File: config.mk
export PLATFORM = ihp-sg13g2
export DESIGN_NAME = slow_tick_timer_flat
export DESIGN_NICKNAME = d
export VERILOG_FILES = /design/src/rtl/slow_tick_timer_if.sv /design/src/rtl/slow_tick_timer.sv /design/src/flat_wrapper.sv
export SDC_FILE = /design/constraint.sdc
export NUM_CORES = 1
export LEC_CHECK = 0
export ABC_AREA = 1
export BUFFER_PORTS_ARGS = -buffer_cell sg13g2_buf_1
export CAP_MARGIN = 20
export CORE_AREA = 24 24 87 90
export DETAILED_ROUTE_END_ITERATION = 16
export DIE_AREA = 0 0 111 114
export PLACE_DENSITY = 0.79
export SYNTH_ARGS = -nofsm -noshare
export SYNTH_HDL_FRONTEND = slang
export SYNTH_SLANG_ARGS = --single-unit
File: constraint.sdc
create_clock -name CLOCK -period 1.1 [get_ports CLOCK]
set_clock_uncertainty 0.15 [all_clocks]
set_input_delay 0.11 -clock CLOCK [delete_from_list [all_inputs] [get_ports CLOCK]]
set_output_delay 0.11 -clock CLOCK [all_outputs]
set_load 0.005 [all_outputs]
File: src/rtl/slow_tick_timer_if.sv
// Control/status bundle between slow_tick_timer and the logic that drives it.
// master = controller side (drives start/pause/clear/load_val), slave = timer side.
interface slow_tick_timer_if #(
    parameter int CNT_W = 8
);
    logic             start;
    logic             pause;
    logic             clear;
    logic [CNT_W-1:0] load_val;
    logic             tick;
    logic [CNT_W-1:0] count;
    logic             busy;
    logic             done;
    logic             alarm;

    modport master (
        output start, pause, clear, load_val,
        input  tick, count, busy, done, alarm
    );

    modport slave (
        input  start, pause, clear, load_val,
        output tick, count, busy, done, alarm
    );
endinterface

File: src/rtl/slow_tick_timer.sv
// Synchronises a divided slow clock, turns each rising edge into a one-cycle tick and runs a
// start/pause/clear countdown with expiry pulse and blinking alarm. Option macro: AUTO_RELOAD_EN.
module slow_tick_timer #(
    parameter int SYNC_STAGES = 2,
    parameter int CNT_W       = 8
) (
    input  logic              CLOCK,
    input  logic              RESET_N,
    input  logic              slow_clk,
    slow_tick_timer_if.slave  bus
);

    typedef enum logic [1:0] {
        IDLE   = 2'd0,
        RUN    = 2'd1,
        PAUSED = 2'd2,
        DONE   = 2'd3
    } state_t;

    generate
        if (SYNC_STAGES < 2 || SYNC_STAGES > 4) begin : g_bad_sync_stages
            $error("slow_tick_timer: SYNC_STAGES must be in 2..4");
        end
    endgenerate

    logic [SYNC_STAGES-1:0] sync_q;
    logic                   edge_hist_q;
    logic                   tick_q;

    state_t           state_q, state_d;
    logic [CNT_W-1:0] count_q, count_d;
    logic             busy_q, busy_d;
    logic             done_q, done_d, done_req;
    logic             alarm_q, alarm_d;

    // Only sync_q[0] may go metastable; everything downstream sees the settled last stage.
    // NOTE: sequential state uses non-blocking assignments so every flop samples pre-edge values.
    always_ff @(posedge CLOCK or negedge RESET_N) begin
        if (!RESET_N) begin
            sync_q      <= '0;
            edge_hist_q <= 1'b0;
            tick_q      <= 1'b0;
        end else begin
            sync_q      <= {sync_q[SYNC_STAGES-2:0], slow_clk};
            edge_hist_q <= sync_q[SYNC_STAGES-1];
            tick_q      <= sync_q[SYNC_STAGES-1] & ~edge_hist_q;
        end
    end

    always_ff @(posedge CLOCK or negedge RESET_N) begin
        if (!RESET_N) begin
            state_q <= IDLE;
            count_q <= '0;
            busy_q  <= 1'b0;
            done_q  <= 1'b0;
            alarm_q <= 1'b0;
        end else begin
            state_q <= state_d;
            count_q <= count_d;
            busy_q  <= busy_d;
            done_q  <= done_d;
            alarm_q <= alarm_d;
        end
    end

    always_comb begin
        // NOTE: every variable gets a default first so no branch can infer a latch.
        state_d  = state_q;
        count_d  = count_q;
        alarm_d  = alarm_q;
        done_req = 1'b0;

        unique case (state_q)
            IDLE: begin
                if (!bus.clear && bus.start) begin
                    if (bus.load_val != '0) begin
                        count_d = bus.load_val;
                        state_d = RUN;
                    end else begin
                        count_d  = '0;
                        state_d  = DONE;
                        done_req = 1'b1;
                    end
                end
            end

            RUN: begin
                if (bus.clear) begin
                    state_d = IDLE;
                    count_d = '0;
                end else if (bus.pause) begin
                    state_d = PAUSED;
                end else if (tick_q) begin
                    if (count_q > CNT_W'(1)) begin
                        count_d = count_q - CNT_W'(1);
                    end else begin
                        done_req = 1'b1;
`ifdef AUTO_RELOAD_EN
                        // A zero reload value cannot keep counting, so it parks in DONE.
                        if (bus.load_val != '0) begin
                            count_d = bus.load_val;
                        end else begin
                            count_d = '0;
                            state_d = DONE;
                        end
`else
                        count_d = '0;
                        state_d = DONE;
`endif
                    end
                end
            end

            PAUSED: begin
                if (bus.clear) begin
                    state_d = IDLE;
                    count_d = '0;
                end else if (!bus.pause && bus.start) begin
                    state_d = RUN;
                end
            end

            DONE: begin
                if (bus.clear) begin
                    state_d = IDLE;
                    count_d = '0;
                    alarm_d = 1'b0;
                end else if (bus.start) begin
                    alarm_d = 1'b0;
                    if (bus.load_val != '0) begin
                        count_d = bus.load_val;
                        state_d = RUN;
                    end else begin
                        count_d  = '0;
                        done_req = 1'b1;
                    end
                end else if (tick_q) begin
                    alarm_d = ~alarm_q;
                end
            end

            default: begin
                state_d = IDLE;
                count_d = '0;
                alarm_d = 1'b0;
            end
        endcase
    end

    // busy is derived from the next state so it changes on the same edge as the FSM.
    assign busy_d = (state_d == RUN) || (state_d == PAUSED);
    // A start held high in DONE with load_val == 0 would otherwise re-fire every cycle.
    assign done_d = done_req & ~done_q;

    assign bus.tick  = tick_q;
    assign bus.count = count_q;
    assign bus.busy  = busy_q;
    assign bus.done  = done_q;
    assign bus.alarm = alarm_q;

endmodule

File: src/flat_wrapper.sv
// flat-port wrapper written by rule: the top's interface ports become plain ports
module slow_tick_timer_flat 
#(
    parameter int SYNC_STAGES = 2,
    parameter int CNT_W       = 8
)
  (CLOCK, RESET_N, slow_clk, bus_start, bus_pause, bus_clear, bus_load_val, bus_tick, bus_count, bus_busy, bus_done, bus_alarm);
  slow_tick_timer_if #(.CNT_W(CNT_W)) bus_i ();
  input  logic CLOCK;
  input  logic RESET_N;
  input  logic slow_clk;
  input wire logic [$bits(bus_i.start)-1:0] bus_start;
  input wire logic [$bits(bus_i.pause)-1:0] bus_pause;
  input wire logic [$bits(bus_i.clear)-1:0] bus_clear;
  input wire logic [$bits(bus_i.load_val)-1:0] bus_load_val;
  output wire logic [$bits(bus_i.tick)-1:0] bus_tick;
  output wire logic [$bits(bus_i.count)-1:0] bus_count;
  output wire logic [$bits(bus_i.busy)-1:0] bus_busy;
  output wire logic [$bits(bus_i.done)-1:0] bus_done;
  output wire logic [$bits(bus_i.alarm)-1:0] bus_alarm;
  assign bus_i.start = bus_start;
  assign bus_i.pause = bus_pause;
  assign bus_i.clear = bus_clear;
  assign bus_i.load_val = bus_load_val;
  assign bus_tick = bus_i.tick;
  assign bus_count = bus_i.count;
  assign bus_busy = bus_i.busy;
  assign bus_done = bus_i.done;
  assign bus_alarm = bus_i.alarm;
  slow_tick_timer #(.SYNC_STAGES(SYNC_STAGES), .CNT_W(CNT_W)) u_core (.CLOCK(CLOCK), .RESET_N(RESET_N), .slow_clk(slow_clk), .bus(bus_i));
endmodule
After elaboration in Yosys (flattened, before gate mapping) --
Cells that the tools add are included. W data, S select, Z words.
Storage, ports and cells: flip-flop bits (word level) 17, bits in latches 0, bits in writable memories 0, bits in read-only memories 0, input port bits 14, output and inout bits 12, memories 0
Operators by class: add/subtract/negate cells 1, multipliers 0, divide/modulo/power cells 0, $lt $le $gt $ge 1, equal/unequal tests 10, shifts and indexed selects 0, muxes and demuxes 34, bitwise operators 5, reduce and logical (&&, ||, !) cells 10
Operator list (count):
- $mux W8 | 9
- $pmux W8 S4 | 1
- $mux W2 | 11
- $mux W1 | 11
- $gt A8 B1 Y1 const B | 1
- $pmux W2 S4 | 1
- $reduce_bool A8 Y1 | 1
- $sub A8 B1 Y8 const B | 1
- $eq A2 B2 Y1 const B | 3
- $ne A3 B3 Y1 const B | 2
- $reduce_and A5 Y1 | 1
- $eq A2 B1 Y1 const B | 2
- $ne A3 B2 Y1 const B | 1
- $not A1 Y1 | 3
- $pmux W1 S3 | 1
- $reduce_bool A3 Y1 | 1
- $and A1 B1 Y1 | 2
- $logic_and A1 B1 Y1 | 2
- $logic_not A1 Y1 | 2
- $logic_not A2 Y1 | 1
- $ne A2 B1 Y1 const B | 1
- $ne A2 B2 Y1 const B | 1
- $reduce_and A2 Y1 | 1
- $logic_or A1 B1 Y1 | 1

Logic depth before layout (Yosys ltp) --
Gate-level depths: netlist (run 1).
word-level depth 8, mapped depth 9

Worst setup path after synthesis (run 1) --
No wires, ideal clock.
path type register -> register, start register u_core.state_q[0], end register u_core.count_q[0] (netlist: u_core.bus.count[0]), arrival time 0.760 ns, path slack 0.072 ns, stages on the path, launching flop included 7, path buffers 0, period minus slack after synthesis 1.028 ns, cell sequence dfrbpq_1 -> inv_2 -> o21ai_1 -> nand3_1 -> inv_4 -> nand3b_1 -> nand2_1
On the way: cells in the longest elaborated chain, start to end 3, elaborated cells on any way between the ends 11, classes of those cells eq/ne (8); mux (1); reduce/logical (2)
RTL lines:
- start, declared | line slow_tick_timer.sv:30 | state_t state_q, state_d;
- start signal, assigned | line slow_tick_timer.sv:58 | state_q <= state_d;
- $eq A2 B1 Y1 (tied with other cells) | line slow_tick_timer.sv:73 | unique case (state_q)
- $ne A3 B2 Y1 (no source line) (tied with other cells)
- $reduce_and A5 Y1 (no source line)
- end signal, assigned | line slow_tick_timer.sv:59 | count_q <= count_d;
- end, declared | line slow_tick_timer.sv:31 | logic [CNT_W-1:0] count_q, count_d;
Parallel ways exist; a longest one is shown, timed or not. A chain may end at the register's enable or synchronous reset.

Worst setup path in the final report (run 1) --
start register u_core.state_q[0], end register u_core.count_q[4] (netlist: u_core.bus.count[4])
Same word-level chain as after synthesis.

==> summary.txt, run 1 <==
Layout
  • N_diodes: 0
  • Area of the multi-input gates: 891 µm²
  • FF/Latch Area: 840 µm²
  • Fin nets: 204
  • Final core occ: 0.610
  • Area growth from synthesis to layout: 29.7%
  • Fraction of layout cells with a size suffix above 1: 0.168
  • Final cell count without fillers: 191
  • Number of filler cells placed in the layout: 217

Route
  • Iter 0 DRT Violations: 118
  • Final WL: 4170 µm
  • Metal4 wire length: 256 µm
  • Post-DR wirelength/cell: 21.9 µm
  • WL Metal2: 2200 µm
  • Vias post-DR: 1086
  • Vias/cell: 5.69
  • ANT nets after route: 0
  • DRC: 0
  • Metal3 wire length: 1710 µm
  • TritonRoute pass-1 iters: 4

Die
  • Io pins: 26
  • Chip Height: 114 µm
  • Tapcell Cnt: 0
  • Die W: 111 µm
  • Die ar.: 12700 µm²
  • Core footprint: 3800 µm²
  • Site Rows: 16
  • Initial Utilization: 0.470

Pwr
  • Combinational Power Share: 0.330
  • Total Power: 1.99 mW
  • Clk pwr share: 0.121
  • Sw Ratio: 0.294
  • Flop pwr share: 0.550
  • Maximum vdd drop: 4040 µV
  • Leakage: 103 nW
  • Internal power: 1.40 mW
  • Net Sw Power: 0.584 mW
  • PD cells: 857 nW/µm²

STA
  • Worst setup slack after layout: -12.2 ps
  • Slew HR: 0.906
  • FMAX: 0.899 GHz
  • Period utilization: 1.01
  • Final hold vios: 0
  • WHS: 44.0 ps
  • Max-slew violations: 0
  • Worst Max-Slew Pin Slew: 235 ps
  • Pins over their fanout limit: 0
  • Unrepaired setup endpoints after global routing: true
  • Final setup fails: 2
  • Final Critical Period: 1110 ps

Yosys
  • Synth Area per Inst: 13.4 µm²
  • Register area share after synthesis: 0.466
  • Syn_nets: 147
  • Post-Syn Instances: 133
  • Post-synth cell types: 21
  • YS warnings: 1
  • Seq cells post-synth: 17
  • Mapped cell area: 1790 µm²

Status
  • Violated checks: negative setup slack
  • Status: finished with violations

Placed design
  • Routability cong.: 0.534
  • Place WS: -24.1 ps
  • Inst Count DP: 175
  • Port Buffer Count: 25
  • Hpwl dp: 3310 µm

Critical path
  • Worst endpoint required time: 1010 ps
  • CP endpoint kind: flip-flop
  • Kind of critical path: reg -> reg
  • Crit path arrival time: 1020 ps
  • CP Launch Type: flip-flop
  • CP Cell Sequence: inv_4, nor3_2, inv_1, nor2_2, nand2_1, nand2_1, nand2_1, o21ai_1
  • Worst-path cell with the longest stage delay: dfrbpq_2
  • Worst-path fanout max: 6
  • Most common cell on crit path: nand2_1
  • Max stage delay on crit path: 220 ps

Global route
  • Number of global-route vias before repair: 970
  • Initial antenna violation count: 0
  • GRT Overall Usage: 0.0466
  • Total congestion overflow: 0
  • First-pass GRT wire length: 6270 µm
  • Largest net degree at the start of global routing: 9

Clock network
  • Clock-pin transition on the worst setup and hold timing paths: 60 ps
  • CTS tree: built
  • Cts bufs inserted: 5
  • Clk Latency, worst-skew pair: 190 ps
  • Clock Tree Root: buf_2
  • H-tree depth: 2
  • Clock Path Buffers: 2
  • Sink Count: 17

Run
  • Max Cap Viol: 0

Min path
  • Path category of the worst min-delay check: in -> reg
==> final cells by class <==
| class | count | area share |
|---|---|---|
| clock buffer | 5 | 0.0196 |
| clock inverter | 3 | 0.00704 |
| inverter | 15 | 0.0469 |
| sequential | 17 | 0.362 |
| timing repair buffer | 50 | 0.180 |
| multi-input combinational | 101 | 0.384 |
==> worst max-delay path, delay by kind of cell (launching register included) <==
family / cells / cell delay (ps)
AO/OA/AOI/OAI: 1 / 40
buffers and inverters: 2 / 130
flip-flops: 1 / 220
AND/OR/NAND/NOR: 5 / 440
==> cells in the mapped netlist, drive strengths merged <==
master,count,area [µm²]
nand2,39,287
nor2,24,185
dfrbpq,17,833
inv,15,98.0
a21oi,8,72.6
o21ai,8,72.6
nand3,5,45.4
nor2b,3,27.2
nor3,3,34.5
xnor2,3,43.5
and2,2,18.1
nand3b,2,25.4
a22oi,1,10.8
nand2b,1,9.07
nand4,1,10.9
xor2,1,14.5
==> path summary, 6_finish.rpt <==
path                                                        end                   startpoint  cells after the start  slack (ps)
worst max register to register  u_core.bus.count[4]$_DFFE_PN0P_  u_core.state_q[0]$_DFF_PN0_                      8         -10
min in group asynchronous       u_core.bus.count[3]$_DFFE_PN0P_                      RESET_N                      2         310
worst max-delay path            u_core.bus.count[4]$_DFFE_PN0P_  u_core.state_q[0]$_DFF_PN0_                      8         -10
worst min-delay path            u_core.bus.count[0]$_DFFE_PN0P_              bus_load_val[0]                      4          40
worst min register to register       u_core.sync_q[1]$_DFF_PN0_   u_core.sync_q[0]$_DFF_PN0_                      0          50
max in group asynchronous       u_core.bus.count[6]$_DFFE_PN0P_                      RESET_N                      3         190
==> cells in the final DEF (no fill, tap or decap), types with 3 or more instances in the layout <==
master | netlist | routed
nand2_1 | 38 | 35
nand2_2 | 1 | 4
nor2b_1 | 3 | 3
a21oi_1 | 8 | 7
dfrbpq_2 | 0 | 4
nor2_1 | 21 | 16
nor2_2 | 3 | 8
xnor2_1 | 3 | 3
dfrbpq_1 | 17 | 13
buf_1 | 0 | 43
buf_2 | 0 | 7
o21ai_1 | 8 | 8
inv_1 | 10 | 13
dlygate4sd3_1 | 0 | 3
nand3_1 | 5 | 5
==> timing repair <==
item | in CTS | in global routing
pin swaps | 2 | 6
setup endpoints to repair | 8 | 10
hold buffers | 3 | 0
gates resized for setup | 4 | 14
setup buffers | 2 | 4
hold endpoints to repair | 3 | 0
==> layer usage <==
metal / vias up / share of wire / GRT usage
Metal1: 548 / - / -
Metal4: 0 / 0.061 / 0.00270
Metal5: - / 0 / 0
Metal3: 53 / 0.41 / 0.0662
Metal2: 485 / 0.53 / 0.126
==> metrics by stage <==
| step | cell area [µm²] | setup TNS (ps) |
|---|---|---|
| final | 2320 | -15.2 |
| after global routing | 2320 | -506 |
| after CTS | 2240 | 0 |
| after detailed placement | 2100 | -67.3 |
| after global placement | 2100 | 0 |
| after floorplan | 1790 | 0 |
==> power groups by stage <==
stage | Combinational (mW) | Sequential, mW | Clock, mW
floorplan | 0.290 | 1.11 | 0
detailed placement | 0.571 | 1.09 | 0
global placement | 0.549 | 1.08 | 0
global route | 0.725 | 1.10 | 0.275
finish | 0.655 | 1.09 | 0.240
CTS | 0.600 | 1.08 | 0.246
==> cell families after synthesis <==
logic type	synth area share
AOI/OAI and AO/OA	0.0873
xor gates and xnor gates	0.0325
and+or+nand+nor	0.359
DFF	0.466
buffers and inverters	0.0548
==> sequential cells by signal, summed over array words and instances, names as in the netlist <==
| register | flops |
|---|---|
| u_core.bus.busy | 1 |
| u_core.bus.alarm | 1 |
| u_core.bus.done | 1 |
| u_core.bus.count | 8 |
| u_core.state_q | 2 |
| u_core.edge_hist_q | 1 |
| u_core.bus.tick | 1 |
| u_core.sync_q | 2 |
Power figures use the tool's default switching activity.
==> inputs of run 2 (changes only) <==
Settings changed: HOLD_SLACK_MARGIN from default to 0.03, PLACE_DENSITY 0.79 to 0.84.
==> summary.txt, run 2 (synthesis results as in run 1) <==
Critical path
  • Worst-path fanout max: 6
  • Category of cells accounting for the largest share of critical-path delay: simple AND/OR/NAND/NOR gates
  • R2R cell count: 7
  • CP Buf/Inv Count: 3
  • Worst endpoint required time: 1010 ps
  • Kind of critical path: reg -> reg
  • Worst-path cell with the longest stage delay: dfrbpq_2
  • Crit path depth: 7
  • CP endpoint kind: flip-flop
  • CP Launch Type: flip-flop
  • Max stage delay on crit path: 220 ps
  • CP Cell Sequence: inv_4, nor3_2, inv_1, nor2_2, buf_1, nand3_1, a21oi_1
  • Crit path arrival time: 1050 ps

Die
  • Chip Height: 114 µm
  • Tapcell Cnt: 0
  • Io pins: 26
  • Die W: 111 µm
  • Initial Utilization: 0.470
  • Die ar.: 12700 µm²
  • Core footprint: 3800 µm²
  • Site Rows: 16

Clock network
  • Clock Tree Root: buf_2
  • Cts bufs inserted: 5
  • Clock Path Buffers: 2
  • Clk Latency, worst-skew pair: 180 ps
  • CTS tree: built
  • H-tree depth: 2
  • Sink Count: 17
  • Clock-pin transition on the worst setup and hold timing paths: 60 ps

Global route
  • Largest net degree at the start of global routing: 9
  • GRT Overall Usage: 0.0436
  • Total congestion overflow: 0
  • First-pass GRT wire length: 6000 µm
  • Initial antenna violation count: 0
  • Number of global-route vias before repair: 978

STA
  • Pins over their fanout limit: 0
  • Final hold vios: 0
  • Unrepaired setup endpoints after global routing: true
  • FMAX: 0.882 GHz
  • Final setup fails: 4
  • Worst setup slack after layout: -34.2 ps
  • Period utilization: 1.03
  • Final Critical Period: 1130 ps
  • Slew HR: 0.903
  • Max-slew violations: 0
  • Worst Max-Slew Pin Slew: 243 ps

Route
  • Vias post-DR: 1089
  • Final WL: 4130 µm
  • DRC: 0
  • Iter 0 DRT Violations: 86
  • TritonRoute pass-1 iters: 4
  • Post-DR wirelength/cell: 20.6 µm
  • ANT nets after route: 0
  • Vias/cell: 5.42

Layout
  • Most common cell after layout, fill and taps aside: buf_1
  • N_diodes: 0
  • Area growth from synthesis to layout: 32.7%
  • Commonest non-fill, non-tap cells in the layout: buf_1 (52), nand2_1 (35), nor2_1 (16), dfrbpq_1 (14), inv_1 (13)
  • Fraction of layout cells with a size suffix above 1: 0.154
  • Number of flip-flops in the largest register: 8
  • Final cell count without fillers: 201
  • Fin nets: 214

Status
  • Status: finished with violations
  • Violated checks: negative setup slack

Pwr
  • Maximum vdd drop: 7120 µV
  • Leakage: 103 nW
  • PD cells: 834 nW/µm²

Placed design
  • Hpwl dp: 3140 µm
  • Place WS: -9.62 ps
  • Inst Count DP: 174
  • Routability cong.: 0.493
  • Port Buffer Count: 25

Run
  • Max Cap Viol: 0

Min path
  • Path category of the worst min-delay check: in -> reg
  • Worst hold stages: 4
[run 2: worst register-to-register path, stage delays in order (launching register included)]
cell and delay (ps):
dfrbpq_2 220, inv_4 30, nor3_2 140, inv_1 80, nor2_2 130, buf_1 110, nand3_1 80, a21oi_1 80
[run 2: repair_timing]
action                                  CTS  global route
hold buffers                              4             0
resized for setup                         3            13
pin swaps                                 2             9
endpoints found under the setup margin    5            10
hold endpoints to repair                  4             0
setup buffers                             1            16
[run 2: layout make-up]
type                    count  area [µm²]
fillers                   199        1430
multi-input cells         101         891
flip-flops and latches     17         838
repair buffers             60         479
inverters                  15         102
clock buffers               5        45.4
clock inverters             3        16.3
[run 2: metrics by stage]
step	cell area, µm²	TNS (ps)	util	power [mW]	hold slack, ps
floorplan	1790	0	-	1.40	-7.77
global route	2370	-672	0.624	2.10	71.6
CTS	2240	0	0.588	1.91	40.8
global placement	2080	0	0.548	1.62	38.6
detailed placement	2080	-25.2	0.548	1.65	37.3
finish	2370	-45.6	0.624	1.98	47.8
[run 2: final timing paths]
path | startpoint | to | slack (ps)
worst max-delay path | u_core.state_q[0]$_DFF_PN0_ | u_core.bus.count[6]$_DFFE_PN0P_ | -30
worst min-delay path | bus_start | u_core.bus.alarm$_DFFE_PN0P_ | 50
worst max register to register | u_core.state_q[0]$_DFF_PN0_ | u_core.bus.count[6]$_DFFE_PN0P_ | -30
worst min register to register | u_core.sync_q[0]$_DFF_PN0_ | u_core.sync_q[1]$_DFF_PN0_ | 60
max in group asynchronous | RESET_N | u_core.bus.count[2]$_DFFE_PN0P_ | 170
min in group asynchronous | RESET_N | u_core.bus.count[3]$_DFFE_PN0P_ | 330
[run 2: layer usage]
layer   GRT usage  wire [µm]
Metal2      0.124       2290
Metal4          0        197
Metal3     0.0594       1650
Metal5          0          0
[run 2: report_power, final]
group          switching, mW  total [mW]  internal (mW)
sequential            0.0594        1.09           1.03
clock                  0.136       0.235         0.0984
combinational          0.374       0.658          0.284
==> inputs of run 3 (changes only) <==
Settings changed: PLACE_DENSITY 0.84 to 0.7.
Clock period 1.1 ns to 1.13 ns, I/O delays scaled along.
==> summary.txt, run 3 (synthesis results as in run 1) <==
Status
  • Status: finished, final reports clean

Route
  • Final WL: 4010 µm
  • Post-DR wirelength/cell: 21.0 µm
  • TritonRoute pass-1 iters: 4
  • DRC: 0
  • ANT nets after route: 0
  • Iter 0 DRT Violations: 135
  • Vias/cell: 5.28
  • Vias post-DR: 1009

Clock network
  • H-tree depth: 2
  • Clock Path Buffers: 2
  • Cts bufs inserted: 5
  • Clock Tree Root: buf_2
  • Sink Count: 17
  • Clk Latency, worst-skew pair: 200 ps
  • CTS tree: built
  • Clock-pin transition on the worst setup and hold timing paths: 60 ps

STA
  • Worst Max-Slew Pin Slew: 164 ps
  • Final hold vios: 0
  • FMAX: 0.925 GHz
  • Period utilization: 0.956
  • Pins over their fanout limit: 0
  • Max-slew violations: 0
  • Slew HR: 0.935
  • Final Critical Period: 1080 ps
  • Unrepaired setup endpoints after global routing: true
  • Final setup fails: 0
  • Fin Setup TNS: 0 ps

Critical path
  • Worst endpoint required time: 1050 ps
  • Most common cell on crit path: nand2_1
  • Crit path arrival time: 1000 ps
  • Max stage delay on crit path: 220 ps
  • Kind of critical path: reg -> reg
  • CP Cell Sequence: nor2_1, nand2_1, xnor2_1, nand2_1, nand2_1, nand2_1, o21ai_1
  • CP Launch Type: flip-flop
  • CP endpoint kind: flip-flop
  • Worst-path cell with the longest stage delay: dfrbpq_1
  • R2R cell count: 7
  • Worst-path fanout max: 4

Die
  • Initial Utilization: 0.470
  • Tapcell Cnt: 0
  • Chip Height: 114 µm
  • Core footprint: 3800 µm²
  • Die W: 111 µm
  • Io pins: 26
  • Site Rows: 16
  • Die ar.: 12700 µm²

Global route
  • First-pass GRT wire length: 6200 µm
  • Total congestion overflow: 0
  • Initial antenna violation count: 0
  • GRT Overall Usage: 0.0463
  • Largest net degree at the start of global routing: 9
  • Number of global-route vias before repair: 966

Layout
  • Most common cell after layout, fill and taps aside: buf_1
  • Commonest non-fill, non-tap cells in the layout: buf_1 (41), nand2_1 (37), nor2_1 (16), dfrbpq_1 (15), inv_1 (11)
  • N_diodes: 0
  • Number of flip-flops in the largest register: 8
  • Area growth from synthesis to layout: 31.1%
  • Fraction of layout cells with a size suffix above 1: 0.157
  • Fin area: 2340 µm²
  • Fin nets: 204

Min path
  • Path category of the worst min-delay check: in -> reg
  • Worst hold stages: 5

Pwr
  • Total Power: 1.91 mW
  • Maximum vdd drop: 6450 µV
  • Leakage: 102 nW
  • PD cells: 817 nW/µm²

Placed design
  • Post-DP Area: 2100 µm²
  • Routability cong.: 0.525
  • Port Buffer Count: 25
  • Hpwl dp: 3140 µm

Run
  • Max Cap Viol: 0
## run 3: where the power goes
group	total (mW)	switching (mW)	internal, mW
clock	0.242	0.146	0.0959
sequential	1.05	0.0550	0.995
combinational	0.622	0.342	0.280
total	1.91	0.542	1.37
## run 3: per-layer routing
metal,track usage,up-vias,wire length [µm]
Metal1,-,547,-
Metal2,0.127,435,2150
Metal3,0.0668,27,1700
Metal4,0,0,158
Metal5,0,-,0
## run 3: timing repair
item | in CTS | in global routing
setup buffers | 0 | 5
hold endpoints to repair | 5 | 0
resized for setup | 0 | 15
setup endpoints to repair | 0 | 9
hold buffers | 5 | 0
## run 3: critical path: cells and delay by family, from the launching register on
kind                      cells  cell delay (ps)
AOI/OAI and AO/OA             1               40
xor gates and xnor gates      1              110
DFF                           1              220
and+or+nand+nor               5              440
## run 3: cell type report
cell class / count / area, µm²
multi-input combinational: 101 / 884
timing repair buffer: 50 / 459
clock inverter: 3 / 16.3
clock buffer: 5 / 45.4
inverter: 15 / 102
sequential: 17 / 836
fill: 219 / 1460
## run 3: path summary, 6_finish.rpt
path                                                 start                              end  slack, ps
min in group asynchronous                          RESET_N  u_core.bus.count[3]$_DFFE_PN0P_        390
max                        u_core.bus.count[1]$_DFFE_PN0P_  u_core.bus.count[4]$_DFFE_PN0P_         50
max in group asynchronous                          RESET_N     u_core.bus.alarm$_DFFE_PN0P_        220
max reg2reg                u_core.bus.count[1]$_DFFE_PN0P_  u_core.bus.count[4]$_DFFE_PN0P_         50
min reg2reg                     u_core.sync_q[0]$_DFF_PN0_       u_core.sync_q[1]$_DFF_PN0_         60
min                                        bus_load_val[3]  u_core.bus.count[3]$_DFFE_PN0P_         60
## run 3: through the flow
| step | hold WS [ps] | utilization | std cells | setup slack [ps] |
|---|---|---|---|---|
| final | 56.2 | 0.616 | 191 | 49.5 |
| after global routing | 61.5 | 0.616 | 191 | -41.1 |
| after CTS | 43.9 | 0.589 | 186 | 13.3 |
| after detailed placement | 40.8 | 0.551 | 173 | 16.3 |
| after global placement | 42.8 | 0.551 | 173 | 39.6 |
| after floorplan | -4.77 | - | 133 | 102 |
